--- config.mk ---
export PLATFORM = asap7
export DESIGN_NAME = field_wr_arbiter
export DESIGN_NICKNAME = d
export VERILOG_FILES = /design/src/rtl/field_wr_pkg.sv /design/src/rtl/field_wr_arbiter_rr_pick.sv /design/src/rtl/field_wr_arbiter.sv
export SDC_FILE = /design/constraint.sdc
export NUM_CORES = 1
export LEC_CHECK = 0
export ABC_AREA = 1
export BUFFER_PORTS_ARGS = -buffer_cell BUFx2_ASAP7_75t_R
export CORE_MARGIN = 1.2
export CORE_UTILIZATION = 33
export CORNER = BC
export DETAILED_ROUTE_END_ITERATION = 6
export GPL_TIMING_DRIVEN = 0
export PLACE_DENSITY = 0.67
export SYNTH_ARGS = -nofsm -noshare
export SYNTH_HDL_FRONTEND = slang
export SYNTH_SLANG_ARGS = --single-unit
--- constraint.sdc ---
# times in ps, capacitances in fF
create_clock -name clock_0 -period 250 [get_ports clock_0]
set_input_delay 0 -clock clock_0 [delete_from_list [all_inputs] [get_ports clock_0]]
set_output_delay 0 -clock clock_0 [all_outputs]
set_load 0.5 [all_outputs]
--- src/rtl/field_wr_pkg.sv ---
// -----------------------------------------------------------------------------
// field_wr_pkg
// Shared definitions for the field write arbiter:
//   - fw_state_e    : arbiter FSM states (FW_IDLE, FW_GRANT)
//   - OVERLAP_CNT_W : width of the saturating overlap counter
//   - MERGE_W       : working width of masked_merge (upper bound on REG_W)
//   - masked_merge  : bitwise read-modify-write, (old & ~mask) | (data & mask)
// -----------------------------------------------------------------------------
package field_wr_pkg;

    localparam int OVERLAP_CNT_W = 8;

    // masked_merge works on a fixed wide word; callers zero-extend their
    // operands and truncate the result back to their register width.
    localparam int MERGE_W = 64;

    typedef enum logic [0:0] {
        FW_IDLE  = 1'b0,
        FW_GRANT = 1'b1
    } fw_state_e;

    // Pure bitwise merge: bits with mask=1 take data, the rest keep old_val.
    function automatic logic [MERGE_W-1:0] masked_merge(
        input logic [MERGE_W-1:0] old_val,
        input logic [MERGE_W-1:0] data,
        input logic [MERGE_W-1:0] mask
    );
        return (old_val & ~mask) | (data & mask);
    endfunction

endpackage

--- src/rtl/field_wr_arbiter_rr_pick.sv ---
// -----------------------------------------------------------------------------
// rr_pick
// Combinational round-robin selector. Searches req upward from ptr, wrapping
// at NUM_REQ, and returns the first requester found.
// Ports:
//   req    in  NUM_REQ : request vector
//   ptr    in  PTR_W   : search start index (always < NUM_REQ)
//   onehot out NUM_REQ : one-hot of the selected requester (0 if none)
//   idx    out PTR_W   : index of the selected requester (0 if none)
//   any    out 1       : at least one request is present
// -----------------------------------------------------------------------------
module rr_pick #(
    parameter int NUM_REQ = 2,
    parameter int PTR_W   = 1
) (
    input  logic [NUM_REQ-1:0] req,
    input  logic [PTR_W-1:0]   ptr,
    output logic [NUM_REQ-1:0] onehot,
    output logic [PTR_W-1:0]   idx,
    output logic               any
);

    int cand;

    always_comb begin
        onehot = '0;
        idx    = '0;
        any    = 1'b0;
        cand   = 0;
        for (int k = 0; k < NUM_REQ; k++) begin
            // ptr < NUM_REQ, so one subtraction is enough to wrap.
            cand = int'(ptr) + k;
            if (cand >= NUM_REQ) begin
                cand = cand - NUM_REQ;
            end
            if (!any && req[cand]) begin
                any          = 1'b1;
                idx          = PTR_W'(cand);
                onehot[cand] = 1'b1;
            end
        end
    end

endmodule

--- src/rtl/field_wr_arbiter.sv ---
// -----------------------------------------------------------------------------
// field_wr_arbiter
// Serializes masked slice writes from NUM_REQ requesters into one shared
// signed partial-field register, with round-robin arbitration.
//
// Handshake: a requester raises req[i] (level) and holds it; the arbiter
// answers with a registered one-hot gnt; on the following edge, if req[i] is
// still high, the masked write commits using wr_data/wr_mask sampled at that
// edge and ack[i] pulses for one cycle. A requester must drop req[i] in the
// cycle it sees ack[i]; dropping req[i] while granted aborts with no write.
//
// Parameters: NUM_REQ (2..8), REG_W, REG_LSB, RESET_VAL.
// Ports:
//   clock_0     in  1               : clock, rising edge
//   reset_n     in  1               : asynchronous active-low reset
//   req         in  NUM_REQ         : write requests
//   wr_data     in  NUM_REQ*REG_W   : lane i data at [i*REG_W +: REG_W]
//   wr_mask     in  NUM_REQ*REG_W   : lane i bit enables, same packing
//   gnt         out NUM_REQ         : registered one-hot grant
//   ack         out NUM_REQ         : one-cycle commit pulse
//   reg_q       out signed [REG_LSB+REG_W-1:REG_LSB] : register image
//   busy        out 1               : FSM is not idle (state debug view)
//   overlap_cnt out 8               : saturating count of overlapping-mask
//                                     arbitration cycles
// Build option: FIELD_WR_TRACE_EN adds simulation-only grant/commit/abort
// trace messages; the synthesized logic is the same either way.
// -----------------------------------------------------------------------------
module field_wr_arbiter
    import field_wr_pkg::*;
#(
    parameter int               NUM_REQ   = 2,
    parameter int               REG_W     = 3,
    parameter int               REG_LSB   = 26,
    parameter logic [REG_W-1:0] RESET_VAL = '0
) (
    input  logic                               clock_0,
    input  logic                               reset_n,
    input  logic [NUM_REQ-1:0]                 req,
    input  logic [NUM_REQ*REG_W-1:0]           wr_data,
    input  logic [NUM_REQ*REG_W-1:0]           wr_mask,
    output logic [NUM_REQ-1:0]                 gnt,
    output logic [NUM_REQ-1:0]                 ack,
    output logic signed [REG_LSB+REG_W-1:REG_LSB] reg_q,
    output logic                               busy,
    output logic [OVERLAP_CNT_W-1:0]           overlap_cnt
);

    localparam int PTR_W = (NUM_REQ > 1) ? $clog2(NUM_REQ) : 1;

    fw_state_e         state;
    logic [PTR_W-1:0]  rr_ptr;
    logic [PTR_W-1:0]  gnt_idx;
    logic [REG_W-1:0]  reg_img;

    logic [NUM_REQ-1:0] pick_onehot;
    logic [PTR_W-1:0]   pick_idx;
    logic               pick_any;

    logic               overlap;
    logic [REG_W-1:0]   sel_data;
    logic [REG_W-1:0]   sel_mask;
    logic [REG_W-1:0]   merged;
    logic [PTR_W-1:0]   next_ptr;

    rr_pick #(
        .NUM_REQ (NUM_REQ),
        .PTR_W   (PTR_W)
    ) u_rr_pick (
        .req    (req),
        .ptr    (rr_ptr),
        .onehot (pick_onehot),
        .idx    (pick_idx),
        .any    (pick_any)
    );

    // Any pair of requesting lanes whose masks share a bit.
    always_comb begin
        overlap = 1'b0;
        for (int i = 0; i < NUM_REQ; i++) begin
            for (int j = i + 1; j < NUM_REQ; j++) begin
                if (req[i] && req[j] &&
                    (|(wr_mask[i*REG_W +: REG_W] & wr_mask[j*REG_W +: REG_W]))) begin
                    overlap = 1'b1;
                end
            end
        end
    end

    // Data/mask of the granted lane, taken live at the commit edge.
    always_comb begin
        sel_data = wr_data[gnt_idx*REG_W +: REG_W];
        sel_mask = wr_mask[gnt_idx*REG_W +: REG_W];
        merged   = REG_W'(masked_merge(MERGE_W'(reg_img), MERGE_W'(sel_data),
                                       MERGE_W'(sel_mask)));
        if (int'(gnt_idx) == NUM_REQ - 1) begin
            next_ptr = '0;
        end else begin
            next_ptr = gnt_idx + PTR_W'(1);
        end
    end

    always_ff @(posedge clock_0 or negedge reset_n) begin
        if (!reset_n) begin
            state       <= FW_IDLE;
            rr_ptr      <= '0;
            gnt_idx     <= '0;
            gnt         <= '0;
            ack         <= '0;
            busy        <= 1'b0;
            reg_img     <= RESET_VAL;
            overlap_cnt <= '0;
        end else begin
            case (state)
                FW_IDLE: begin
                    ack <= '0;
                    if (pick_any) begin
                        gnt     <= pick_onehot;
                        gnt_idx <= pick_idx;
                        busy    <= 1'b1;
                        state   <= FW_GRANT;
                        if (overlap && (overlap_cnt != {OVERLAP_CNT_W{1'b1}})) begin
                            overlap_cnt <= overlap_cnt + OVERLAP_CNT_W'(1);
                        end
                    end
                end
                FW_GRANT: begin
                    gnt   <= '0;
                    busy  <= 1'b0;
                    state <= FW_IDLE;
                    if (req[gnt_idx]) begin
                        reg_img <= merged;
                        ack     <= gnt;
                        rr_ptr  <= next_ptr;
                    end
                    // Abort path: pointer, image and ack stay as they are.
                end
                default: begin
                    state <= FW_IDLE;
                    gnt   <= '0;
                    ack   <= '0;
                    busy  <= 1'b0;
                end
            endcase
        end
    end

    assign reg_q = reg_img;

`ifdef FIELD_WR_TRACE_EN
    always @(posedge clock_0) begin
        if (reset_n) begin
            if (state == FW_IDLE && pick_any) begin
                $display("[%0t] field_wr_arbiter: grant %0d", $time, pick_idx);
            end else if (state == FW_GRANT && req[gnt_idx]) begin
                $display("[%0t] field_wr_arbiter: commit %0d mask=%b old=%b new=%b",
                         $time, gnt_idx, sel_mask, reg_img, merged);
            end else if (state == FW_GRANT) begin
                $display("[%0t] field_wr_arbiter: abort %0d", $time, gnt_idx);
            end
        end
    end
`endif

endmodule

[Word-level counts from Yosys, hierarchy flattened]
Cells that the tools add are included.
W data, S select, Z words.
Cells by class
  mux-type cells: 30
  shift-type cells: 2
  magnitude comparators: 7
  bitwise operators: 7
  add/sub/neg operators: 5
  $mul: 1
  equal/unequal tests: 3
  reductions and logical operators: 11
Operators with widths (number)
  $ge A32 B1 Y1 const B: 2
  $lt A32 B3 Y1 const B: 2
  $mux W32: 2
  $ge A32 B3 Y1 const B: 1
  $sub A32 B3 Y32 const B: 1
  $mux W1: 18
  $shiftx A6 B4 Y3: 2
  $and A3 B3 Y3: 3
  $add A8 B1 Y8 const B: 1
  $mux W2: 4
  $ne A8 B8 Y1 const B: 1
  $pmux W2 S2: 2
  $logic_and A1 B1 Y1: 6
  $pmux W1 S2: 2
  $reduce_and A2 Y1: 2
  $mul A1 B2 Y3 const B: 1
  $not A3 Y3: 1
  $or A3 B3 Y3: 1
  $reduce_and A3 Y1: 1
  $reduce_or A3 Y1: 1
  $sub A1 B2 Y3 const B: 1
  $add A1 B1 Y2 const B: 1
  $demux W1 S1: 2
  $ge A1 B2 Y1 const B: 1
  7 further kinds: 7
Storage, ports and cells
  output and inout bits: 16
  input bits: 16
  register bits: 19

[Logic depth before layout (Yosys ltp)]
Gate-level depths: netlist of run 1.
  depth after elaboration: 11
  gate-level depth with buffers: 8

[Hierarchy]
A second synthesis of run 1 with hierarchy kept.
Second synthesis, totals
  cell total of the unflattened synthesis: 134
  area total of the unflattened synthesis: 18.167 µm²
Modules (own cells, without submodules)
  field_wr_arbiter: seq. area each 7.203 µm², instances 1, cells each 127, area each 17.613 µm²
  rr_pick: seq. area each 0.000 µm², instances 1, cells each 7, area each 0.554 µm²

[Worst setup path after synthesis of run 1]
No wires, ideal clock.
  path type: register -> register
  start point: reg overlap_cnt[0]
  end point: reg overlap_cnt[3]
  required time: 234.5 ps
  path buffers: 0
  clock period less this slack: 169.8 ps
  cell stages (with the launch flop): 8
  path slack: 80.2 ps
  arrival: 154.3 ps
  library setup time: 15.5 ps
  cells stage by stage: DFFASRHQNx1 -> NOR2x2 -> NAND2x2 -> NOR2x2 -> NAND2x2 -> NAND2x2 -> INVx3 -> OAI21x1
On the way
  longest elaborated chain between the ends: 3
Ends and longest elaborated chain
  from (decl): RTL line field_wr_arbiter.sv:45  | output logic [OVERLAP_CNT_W-1:0] overlap_cnt
  from (signal assigned): RTL line field_wr_arbiter.sv:122  | overlap_cnt <= overlap_cnt + OVERLAP_CNT_W'(1);
  parallel branches: the longest is 3 deep, another holds $add A8 B1 Y8
Several ways; the timed one is not identified.
A chain may end at the register's enable or synchronous reset.

[Final worst setup path of run 1]
  start point: reg gnt_idx
  end point: reg reg_img[1] (netlist: reg_q[27])
On the way
  longest elaborated chain between the ends: 5
Ends and longest elaborated chain
  from (decl): RTL line field_wr_arbiter.sv:52  | logic [PTR_W-1:0] gnt_idx;
  from (signal assigned): RTL line field_wr_arbiter.sv:118  | gnt_idx <= pick_idx;
  $mul A1 B2 Y3: RTL line field_wr_arbiter.sv:91, field_wr_arbiter.sv:92
  $shiftx A6 B4 Y3: RTL line field_wr_arbiter.sv:92  | sel_mask = wr_mask[gnt_idx*REG_W +: REG_W];
  $not A3 Y3: RTL line field_wr_pkg.sv:28  | return (old_val & ~mask) | (data & mask);
  $and A3 B3 Y3: RTL line field_wr_pkg.sv:28
  $or A3 B3 Y3: RTL line field_wr_pkg.sv:28
  to (signal assigned): RTL line field_wr_arbiter.sv:131  | reg_img <= merged;
  to (decl): RTL line field_wr_arbiter.sv:53  | logic [REG_W-1:0] reg_img;
Parallel ways exist; a longest one is shown, timed or not. The select of a mux whose other input is x is not followed.

==> run_results.csv, run 1 <==
group,metric,value,unit
place,dpl_cell_area,22.2,um2
power,power.clock.fraction,16.3,%
timing,post-route-min-period,188,ps
floorplanning,die_w,9.70,um
route,avgRoutedWirePerCell,1.30,um
floorplanning,standard_cell_core_area,50.8,um2
clock_tree,cts.sinks,19,
power,power_density,20100,nW/um2
setup_path,rr_startpoint,"gnt_idx",
min_path,hold_path.class,"in -> async",
route,detailroute.wirelength.m4,24,um
route,detailroute.wirelength.m3,157,um
floorplanning,row_count,26,
place,dp_hpwl,261,um
setup_path,end_kind,"flop",
floorplanning,io_pins,32,
setup_path,regToRegEndpoint,"reg_q[27]",
timing,transition_time_of_the_tightest_slew_check_pin,63.6,ps
setup_path,cp.arrival,210,ps
timing,report.final.hold_viol_count,0,
route,num_vias,1278,
finish,fill_cells,275,
setup_path,slowest_delay,45,ps
global_route,first_global_vias,1318,
timing,worst_slack,61.9,ps
setup_path,critical_path.slowest_cell,"DFFASRHQNx1_ASAP7_75t_R",
yosys,ys_seq_elements,19,
clock_tree,clkSlewWorstSetupHoldPaths,26,ps
route,drt.antenna.violating_nets,0,
clock_tree,max-clock-path-buffers,2,
power,power.combinational.fraction,47.8,%
floorplanning,initial_utilization,34.6,%
place,place_worst_setup_slack,68.8,ps
status,run_status,"complete, no violations",
clock_tree,tritoncts,"done",
power,cellInternalPower,0.000303,W
place,buffer_ports.inserted,31,
clock_tree,clk_latency,35,ps
route,m2Wirelength,139,um
clock_tree,ctsResizeCount,0,
global_route,first_pass_grt_wire_length,573,um
route,finalWirelength,331,um
yosys,synth_warnings,1,
yosys,number_of_distinct_library_cells_after_synthesis,26,
place,gpl.final_weighted_congestion,0.531,
clock_tree,post_cts_setup_buffer_count,0,
timing,whs,5.80,ps
timing,finalCritPeriodShare,75.2,%
power,p_total,0.000492,W
finish,post-route-cell-area,24.5,um2
yosys,synth_cell_area,17.6,um2
setup_path,criticalPathCategory,"reg -> reg",
finish,multi_input_comb_area,9.01,um2
power,seq_power_share,35.9,%
job,max_cap_viol_count,0,
floorplanning,floorplan.die.height,9.70,um
yosys,synth_sequential_area_ratio,40.9,%
route,avgViaCountPerCell,5.03,
power,ir_worst_vdd,4110,uV
timing,setup-violations-final,0,
power,power.static_leakage,11.8,nW
finish,design.final.nets,219,
global_route,grt_start_max_net_pins,20,
setup_path,crit_path_start_kind,"flop",
floorplanning,die-area,94.1,um2
setup_path,rr_worst_depth,8,
timing,max_clock_skew,3.37,ps
setup_path,timing.critical_path.required,271,ps
global_route,track_usage,4.54,%
setup_path,crit_path_cell_trace,"BUFx4f > INVx4 > NAND2x1 > AND2x2 > OR4x1 > BUFx2 > NAND2x1 > BUFx2",
clock_tree,tritoncts.num_buffers,3,
setup_path,critical-path-top-delay-family,"simple AND/OR/NAND/NOR gates",
power,power_switching,0.000188,W
timing,timing.setup.tns,0,ps
setup_path,critPathMaxFanout,8,
timing,max_freq,5.32,GHz
timing,slew_headroom,80.1,%
finish,flow.area_growth_from_synthesis,39.3,%
route,remaining_drc_errors,0,
clock_tree,clock-root-buffer,"BUFx2_ASAP7_75t_R",
route,count_of_tritonroute_iterations_in_the_first_routing_pass,2,
clock_tree,number_of_h_tree_levels,1,
finish,register_area,7.20,um2
setup_path,worst_reg2reg_setup_slack,62,ps
timing,grt_setup_unrepaired,"false",
timing,slew_violations,0,
finish,insertedDiodeCount,0,
yosys,syn_area_per_cell,0.143,um2
finish,drive_above_1_share,44.1,%
power,switching_share,38.3,%
setup_path,worst-path-buf-inv,4,
global_route,total_overflow_reported_by_the_global_router,0,
route,drtIter0Drc,21,
yosys,synth_cells,123,
==> cells in the mapped netlist (all sizes together) <==
library cell  number  share of area (%)
BUF                2                1.2
AO32               1               0.66
NAND3              6                5.5
DFFASRHQN         19                 41
AND2               8                4.0
OAI22              2                1.7
AOI21              9                6.0
OR2                1               0.50
OAI21             10                6.6
XOR2               6                5.6
INV               23                6.5
OR4                3                1.7
AO21               4                2.0
NOR3               2                1.8
OA22               1               0.83
TIEHI              1               0.25
NOR2               9                5.1
NAND2             15                8.5
AOI22              1               0.83
==> kinds of logic after synthesis <==
group	share of synthesized area (%)
xor gates and xnor gates	5.55
buffers and inverters	7.62
DFF	40.9
AOI/OAI and AO/OA	18.6
and+or+nand+nor	27.1
other	0.249
==> state kept, by name, indices dropped and copies added, names as in the netlist <==
| name | cells |
|---|---|
| overlap_cnt | 8 |
| reg_q | 3 |
| ack | 2 |
| gnt | 2 |
| busy | 1 |
| gnt_idx | 1 |
| rr_ptr | 1 |
| state | 1 |
==> what timing repair did <==
item                                    in CTS  in global routing
hold buffers                                26                  0
endpoints found under the setup margin       0                  0
endpoints found under the hold margin       27                  0
==> final cells by class <==
class | instances | share of cell area [%]
tie cells | 19 | 3.39
clock buffers | 4 | 1.84
well taps | 52 | 6.19
inverters | 23 | 4.64
plain buffers | 2 | 0.833
multi-input cells | 78 | 36.8
flip-flops and latches | 19 | 29.4
repair buffers | 57 | 17.0
==> metal layers <==
metal,global-route usage [%],up-vias,part of all wire (%)
M7,0,-,0
M6,0,0,0
M5,1.30,0,3.0
M4,2.01,14,7.3
M3,9.12,61,47
M2,9.59,675,42
M1,-,528,-
==> tightest hold or removal path, delay by kind of cell <==
kind | cells | cell delay (ps)
buf+inv | 4 | 65
==> worst max-delay path by stage <==
stage / from / endpoint / slack (ps) / depth (start not counted)
floorplan: overlap_cnt[0] / overlap_cnt[3] / 80 / 7
global placement: overlap_cnt[0] / overlap_cnt[3] / 70 / 7
detailed placement: overlap_cnt[0] / overlap_cnt[3] / 69 / 7
CTS: gnt_idx / reg_q[28] / 63 / 9
global route: gnt_idx / reg_q[27] / 57 / 9
finish: gnt_idx / reg_q[27] / 62 / 8
==> layout by cell type, fill, tap and decap left out, types with 2 or more instances in the layout <==
| master | instances |
|---|---|
| NOR2x2_ASAP7_75t_R | 2 |
| OAI21x1_ASAP7_75t_R | 10 |
| NAND3x1_ASAP7_75t_R | 6 |
| INVx1_ASAP7_75t_R | 17 |
| BUFx2_ASAP7_75t_R | 60 |
| DFFASRHQNx1_ASAP7_75t_R | 19 |
| TIEHIx1_ASAP7_75t_R | 19 |
| XOR2x2_ASAP7_75t_R | 5 |
| OR4x1_ASAP7_75t_R | 3 |
| NAND2x1_ASAP7_75t_R | 12 |
| NAND2x2_ASAP7_75t_R | 3 |
| NOR2x1_ASAP7_75t_R | 7 |
| OAI22x1_ASAP7_75t_R | 2 |
| AND2x2_ASAP7_75t_R | 8 |
| INVx2_ASAP7_75t_R | 4 |
| AOI21x1_ASAP7_75t_R | 9 |
| NOR3x1_ASAP7_75t_R | 2 |
| AO21x1_ASAP7_75t_R | 4 |
==> power groups by stage <==
stage           Clock, W  Sequential, W  Combinational, W
3_3_place_gp           0       0.000179          0.000215
6_report       0.0000801       0.000177          0.000235
2_1_floorplan          0       0.000176          0.000162
5_1_grt        0.0000853       0.000179          0.000249
4_1_cts        0.0000814       0.000177          0.000237
3_5_place_dp           0       0.000180          0.000216
==> stage by stage <==
step / instances / util [%]
2_1_floorplan: 141 / -
3_3_place_gp: 224 / 43.6
3_5_place_dp: 224 / 43.6
4_1_cts: 254 / 48.2
5_1_grt: 254 / 48.2
6_report: 254 / 48.2
(Power assumes the default switching activity.)
==> run 2: changes to the inputs <==
--- a/config.mk
+++ b/config.mk
@@ -5,7 +5,7 @@
 export SDC_FILE = /design/constraint.sdc
 export NUM_CORES = 1
 export LEC_CHECK = 0
-export ABC_AREA = 1
+export ABC_AREA = 0
 export BUFFER_PORTS_ARGS = -buffer_cell BUFx2_ASAP7_75t_R
 export CORE_MARGIN = 1.2
 export CORE_UTILIZATION = 33
==> constraint.sdc (replaced) <==
# times in ps, capacitances in fF
create_clock -name clock_0 -period 190 [get_ports clock_0]
set_input_delay 0 -clock clock_0 [delete_from_list [all_inputs] [get_ports clock_0]]
set_output_delay 0 -clock clock_0 [all_outputs]
set_load 0.5 [all_outputs]
==> run 2 against run 1 <==
- flip-flop and latch count unchanged
- combinational power up 20%
- global-route usage down 0.064 points
- sequential power up 45%
- count of clock-buffer cells in the layout unchanged
- register-to-register slack worse by 39 ps
- critical path depth down 4
- first-iteration DRC count down 14%
- cell area down 13%
- final cell count down 12%
- worst hold slack worse by 3.4 ps
- largest cell class is now sequential cells
- largest power group unchanged
- highest routed layer unchanged
==> run_results.csv, run 2 <==
group,metric,value,unit
power,power_density,28800,nW/um2
global_route,total_overflow_reported_by_the_global_router,0,
yosys,syn_area_per_cell,0.144,um2
clock_tree,clkSlewWorstSetupHoldPaths,24,ps
route,count_of_tritonroute_iterations_in_the_first_routing_pass,2,
job,max_cap_viol_count,0,
setup_path,critical_path.slowest_cell,"DFFASRHQNx1_ASAP7_75t_R",
status,run_status,"complete, no violations",
clock_tree,cts.sinks,19,
timing,whs,2.41,ps
clock_tree,clock-root-buffer,"BUFx2_ASAP7_75t_R",
power,ir_worst_vdd,5090,uV
min_path,hold_path.class,"in -> reg",
timing,timing.setup.tns,0,ps
place,dp_hpwl,233,um
timing,grt_setup_unrepaired,"false",
route,avgRoutedWirePerCell,1.34,um
clock_tree,number_of_h_tree_levels,1,
setup_path,slowest_delay,55,ps
timing,max_freq,5.98,GHz
yosys,yosysTopAreaCellShare,45.6,%
finish,insertedDiodeCount,0,
floorplanning,standard_cell_core_area,46.3,um2
timing,post-route-min-period,167,ps
timing,report.final.hold_viol_count,0,
setup_path,critPathMaxFanout,4,
yosys,synth_warnings,1,
setup_path,criticalPathCategory,"reg -> reg",
floorplanning,die_w,9.32,um
setup_path,cp.arrival,190,ps
place,placed_cell_count,208,
timing,transition_time_of_the_tightest_slew_check_pin,64.1,ps
clock_tree,ctsResizeCount,0,
finish,post_layout_instance_count_excluding_filler_cells,223,
clock_tree,tritoncts.num_buffers,3,
yosys,synth_top_area_cell,"DFFASRHQNx1_ASAP7_75t_R",
finish,most-common-layout-cells,"BUFx2_ASAP7_75t_R (47), DFFASRHQNx1_ASAP7_75t_R (19), TIEHIx1_ASAP7_75t_R (19), INVx1_ASAP7_75t_R (18), OAI21x1_ASAP7_75t_R (10)",
route,num_vias,1205,
setup_path,regToRegEndpoint,"overlap_cnt[6]",
floorplanning,floorplan.die.height,9.32,um
place,gpl.final_weighted_congestion,0.535,
global_route,track_usage,4.48,%
global_route,first_pass_grt_wire_length,521,um
finish,drive_above_1_share,43.9,%
setup_path,rr_worst_depth,4,
route,detailroute.wirelength.m4,35,um
route,drt.antenna.violating_nets,0,
setup_path,end_kind,"flop",
setup_path,worst_path_most_repeated_cell,"OR4x1_ASAP7_75t_R",
setup_path,crit_start,"overlap_cnt[2]",
yosys,synthArstFlopShare,100,%
yosys,synth_sequential_area_ratio,45.6,%
clock_tree,clk_latency,34,ps
global_route,grt_start_max_net_pins,20,
finish,post-route-cell-area,21.3,um2
yosys,synth_cell_area,15.8,um2
place,dpl_cell_area,20.2,um2
yosys,post_synthesis_share_of_cell_area_spent_on_xor_and_xnor_gates,4.25,%
yosys,synthTopCellsByArea,"DFFASRHQNx1_ASAP7_75t_R (46%), OAI21x1_ASAP7_75t_R (7.4%), INVx1_ASAP7_75t_R (5.0%)",
setup_path,worst_reg2reg_setup_slack,23,ps
finish,design.final.nets,190,
floorplanning,row_count,25,
setup_path,worst_setup_path_endpoint,"overlap_cnt[6]",
yosys,post_synth_fa_ha_maj_area_fraction,0,%
yosys,netlist_top_cells_count,"DFFASRHQNx1_ASAP7_75t_R (19), INVx1_ASAP7_75t_R (18), OAI21x1_ASAP7_75t_R (10), AND3x1_ASAP7_75t_R (7)",
yosys,yosys.cell_count.top_type,"DFFASRHQNx1_ASAP7_75t_R",
floorplanning,initial_utilization,34.1,%
yosys,synthFlopType,"DFFASRHQNx1_ASAP7_75t_R",
yosys,yosys.area_share.simple,19.4,%
finish,fin_util,46.0,%
timing,max_clock_skew,2.53,ps
yosys,synth_cells,110,
route,detailroute.wirelength.m3,136,um
timing,slew_violations,0,
power,power.static_leakage,10.5,nW
setup_path,rr_startpoint,"overlap_cnt[2]",
setup_path,crit_path_start_kind,"flop",
route,finalWirelength,299,um
floorplanning,io_pins,32,
clock_tree,max-clock-path-buffers,2,
finish,flow.area_growth_from_synthesis,35.0,%
setup_path,crit_path_cell_trace,"OR4x1 > AO21x2 > OR4x1 > XNOR2x1",
yosys,combinational_family_with_the_most_area_after_synthesis,"compound AO/OA/AOI/OAI gates",
global_route,first_global_vias,1159,
floorplanning,die-area,86.8,um2
yosys,number_of_distinct_library_cells_after_synthesis,30,
place,buffer_ports.inserted,30,
clock_tree,tritoncts,"done",
finish,largest_reg_flops,8,
finish,largest-register,"overlap_cnt",
timing,slew_headroom,80.0,%
route,drtIter0Drc,18,
setup_path,timing.critical_path.required,213,ps
yosys,compound_cell_area_share_of_the_yosys_netlist,21.8,%
timing,setup-violations-final,0,
finish,layout_commonest_cell,"BUFx2_ASAP7_75t_R",
yosys,ys_seq_elements,19,
route,m2Wirelength,120,um
timing,finalCritPeriodShare,88.1,%
route,remaining_drc_errors,0,
route,avgViaCountPerCell,5.40,
run 2: changes by cell type after synthesis, sizes merged, moves of 5 or more:
cell | before | now
NAND3 | 6 | 0
NOR2 | 9 | 1
AND3 | 0 | 7
OA211 | 0 | 5
XOR2 | 6 | 0
NAND2 | 15 | 6
run 2: timing repair:
item | in CTS | in global routing
setup buffers | 0 | 0
hold buffers | 11 | 0
hold endpoints to repair | 27 | 0
run 2: worst min-delay path by stage:
stage,end,slack (ps),from,cells after the start
global placement,overlap_cnt[7],10,reset_n,1
floorplan,ack[0],-17,reset_n,0
detailed placement,overlap_cnt[6],10,reset_n,1
CTS,state,2,req[1],3
global route,state,3,req[1],3
finish,state,2,req[1],3
run 2: power by group:
group | switching, W | internal [W]
Clock | 0.0000461 | 0.0000282
Combinational | 0.000122 | 0.000160
Sequential | 0.0000474 | 0.000209
run 2: through the flow:
| step | worst slack [ps] | total power [W] |
|---|---|---|
| 6_report | 22.7 | 0.000613 |
| 5_1_grt | 17.6 | 0.000640 |
| 4_1_cts | 22.8 | 0.000619 |
| 3_3_place_gp | 26.0 | 0.000526 |
| 3_5_place_dp | 24.8 | 0.000530 |
| 2_1_floorplan | 30.1 | 0.000451 |
run 2: worst max-delay path, delay by kind of cell, from the launching register on:
| family | cells | cell delay (ps) |
|---|---|---|
| and+or+nand+nor | 2 | 67 |
| AOI/OAI and AO/OA | 1 | 25 |
| DFF | 1 | 55 |
| xor gates and xnor gates | 1 | 10 |
run 2: kinds of logic after synthesis:
group	after synthesis
DFF	19
other	1
and+or+nand+nor	32
buffers and inverters	24
xor gates and xnor gates	4
AOI/OAI and AO/OA	30
run 2: cell type report:
class                   instances  area [um2]
well taps                      50        1.46
clock buffers                   4       0.292
fillers                       245        25.0
repair buffers                 41        2.99
plain buffers                   5       0.525
flip-flops and latches         19        7.20
tie cells                      19       0.831
multi-input cells              66        7.17
inverters                      19       0.846
run 2: routing by layer:
layer,vias to the layer above,GRT usage [%],part of all wire (%)
M2,663,9.69,40
M5,0,0.534,2.0
M1,471,-,-
M4,9,2.84,12
M7,-,0,0
M6,0,0,0
M3,62,8.77,45
==> run 3: changes to the inputs <==
--- a/config.mk
+++ b/config.mk
@@ -13,6 +13,8 @@
 export DETAILED_ROUTE_END_ITERATION = 6
 export GPL_TIMING_DRIVEN = 0
 export PLACE_DENSITY = 0.67
+export RECOVER_POWER = 50
+export SKIP_CTS_REPAIR_TIMING = 1
 export SYNTH_ARGS = -nofsm -noshare
 export SYNTH_HDL_FRONTEND = slang
 export SYNTH_SLANG_ARGS = --single-unit
==> run 3 against run 2 <==
- the flow now finishes with violations (negative hold slack)
- die area did not move
- total power rose by 0.11%
- wire length rose by 0.67%
- via count rose by 0.83%
- largest cell class unchanged
==> run_results.csv, run 3 (synthesis results as in run 2) <==
group,metric,value,unit
finish,largest_reg_flops,8,
setup_path,worst_reg2reg_setup_slack,19,ps
power,power.combinational.fraction,46.0,%
floorplanning,row_count,25,
clock_tree,tritoncts,"done",
timing,grt_setup_unrepaired,"false",
power,power_density,28800,nW/um2
clock_tree,tritoncts.num_buffers,3,
route,drt.antenna.violating_nets,0,
finish,fill_cells,246,
power,cellInternalPower,0.000397,W
floorplanning,die-area,86.8,um2
min_path,hold-path-cell-count,4,
power,seq_power_share,41.8,%
global_route,grt_start_max_net_pins,20,
place,gpl.final_weighted_congestion,0.535,
min_path,worstHoldStart,"req[0]",
route,finalWirelength,301,um
global_route,first_global_vias,1122,
route,num_vias,1215,
clock_tree,number_of_h_tree_levels,1,
route,drtIter0Drc,17,
finish,register_area,7.20,um2
global_route,total_overflow_reported_by_the_global_router,0,
finish,insertedDiodeCount,0,
power,p_total,0.000614,W
timing,max_clock_skew,2.73,ps
clock_tree,clock-root-buffer,"BUFx2_ASAP7_75t_R",
timing,setup-violations-final,0,
timing,finalCritPeriodShare,90.0,%
setup_path,crit_path_start_kind,"flop",
clock_tree,clk_latency,34,ps
finish,fin_util,46.0,%
power,ir_worst_vdd,5110,uV
timing,whs,-0.898,ps
timing,report.final.hold_viol_count,1,
place,dp_hpwl,233,um
finish,most-common-layout-cells,"BUFx2_ASAP7_75t_R (48), DFFASRHQNx1_ASAP7_75t_R (19), TIEHIx1_ASAP7_75t_R (19), INVx1_ASAP7_75t_R (18), OAI21x1_ASAP7_75t_R (10)",
floorplanning,floorplan.die.height,9.32,um
setup_path,timing.critical_path.required,214,ps
setup_path,criticalPathCategory,"reg -> reg",
route,avgViaCountPerCell,5.45,
clock_tree,cts.sinks,19,
floorplanning,standard_cell_core_area,46.3,um2
finish,layout_commonest_cell,"BUFx2_ASAP7_75t_R",
setup_path,rr_worst_depth,5,
timing,timing.setup.tns,0,ps
timing,post-route-min-period,171,ps
floorplanning,initial_utilization,34.1,%
job,max_cap_viol_count,0,
timing,slew_violations,0,
setup_path,critPathMaxFanout,10,
timing,slew_headroom,79.8,%
setup_path,regToRegEndpoint,"reg_q[28]",
clock_tree,max-clock-path-buffers,2,
power,power.static_leakage,10.5,nW
timing,transition_time_of_the_tightest_slew_check_pin,64.5,ps
clock_tree,clkSlewWorstSetupHoldPaths,24,ps
finish,drive_above_1_share,43.9,%
setup_path,rr_startpoint,"state",
finish,flow.area_growth_from_synthesis,34.9,%
route,remaining_drc_errors,0,
power,power.clock.fraction,12.2,%
min_path,hold_path.class,"in -> reg",
timing,max_freq,5.85,GHz
status,run_status,"finished with violations",
power,power_switching,0.000217,W
route,count_of_tritonroute_iterations_in_the_first_routing_pass,2,
finish,design.final.nets,190,
power,switching_share,35.4,%
global_route,track_usage,4.40,%
finish,multi_input_comb_area,7.17,um2
place,dpl_cell_area,20.2,um2
finish,post-route-cell-area,21.3,um2
status,violations,"negative hold slack",
setup_path,cp.arrival,195,ps
place,buffer_ports.inserted,30,
global_route,first_pass_grt_wire_length,507,um
floorplanning,io_pins,32,
floorplanning,die_w,9.32,um
min_path,worst_hold_endpoint,"gnt[0]",
setup_path,end_kind,"flop",
route,avgRoutedWirePerCell,1.35,um
finish,largest-register,"overlap_cnt",
run 3: cell count changes in the layout (fill, tap and decap cells not counted):
cell	change
BUFx2_ASAP7_75t_R	+1
BUFx3_ASAP7_75t_R	-1
run 3: worst max-delay path, stage by stage, from the launching register on:
cell and delay (ps):
DFFASRHQNx1_ASAP7_75t_R 42, BUFx2_ASAP7_75t_R 22, INVx1_ASAP7_75t_R 30, OA211x2_ASAP7_75t_R 43, AOI21x1_ASAP7_75t_R 9, BUFx2_ASAP7_75t_R 14
run 3: layer usage:
metal | track usage, % | wire length [um]
M2 | 9.39 | 120
M3 | 8.59 | 139
M4 | 2.94 | 35
M5 | 0.534 | 6
M6 | 0 | 0
M7 | 0 | 0
run 3: cell type report:
class                   instances  area share [%]
plain buffers                   5            2.40
clock buffers                   4            1.37
inverters                      19            3.97
multi-input cells              66            33.7
flip-flops and latches         19            33.8
well taps                      50            6.84
tie cells                      19            3.90
repair buffers                 41            14.0
run 3: power groups by stage:
stage	logic [W]	registers, W	clock network (W)
after global placement	0.000266	0.000259	0
after global routing	0.000299	0.000260	0.0000810
final	0.000282	0.000256	0.0000750
after detailed placement	0.000269	0.000262	0
after floorplan	0.000195	0.000256	0
after CTS	0.000269	0.000257	0.0000771
run 3: stage by stage:
step                std cells  worst slack [ps]
floorplan                 128              30.1
global placement          208              26.0
detailed placement        208              24.8
CTS                       212              22.8
global route              223              11.4
finish                    223              19.1
run 3: worst max-delay path by stage:
| stage | from | endpoint | slack [ps] | cells past startpoint |
|---|---|---|---|---|
| finish | state | reg_q[28] | 19 | 5 |
| global route | state | reg_q[28] | 11 | 5 |
| CTS | overlap_cnt[2] | overlap_cnt[6] | 23 | 4 |
| detailed placement | overlap_cnt[2] | overlap_cnt[6] | 25 | 4 |
| global placement | overlap_cnt[2] | overlap_cnt[6] | 26 | 4 |
| floorplan | overlap_cnt[2] | overlap_cnt[6] | 30 | 4 |
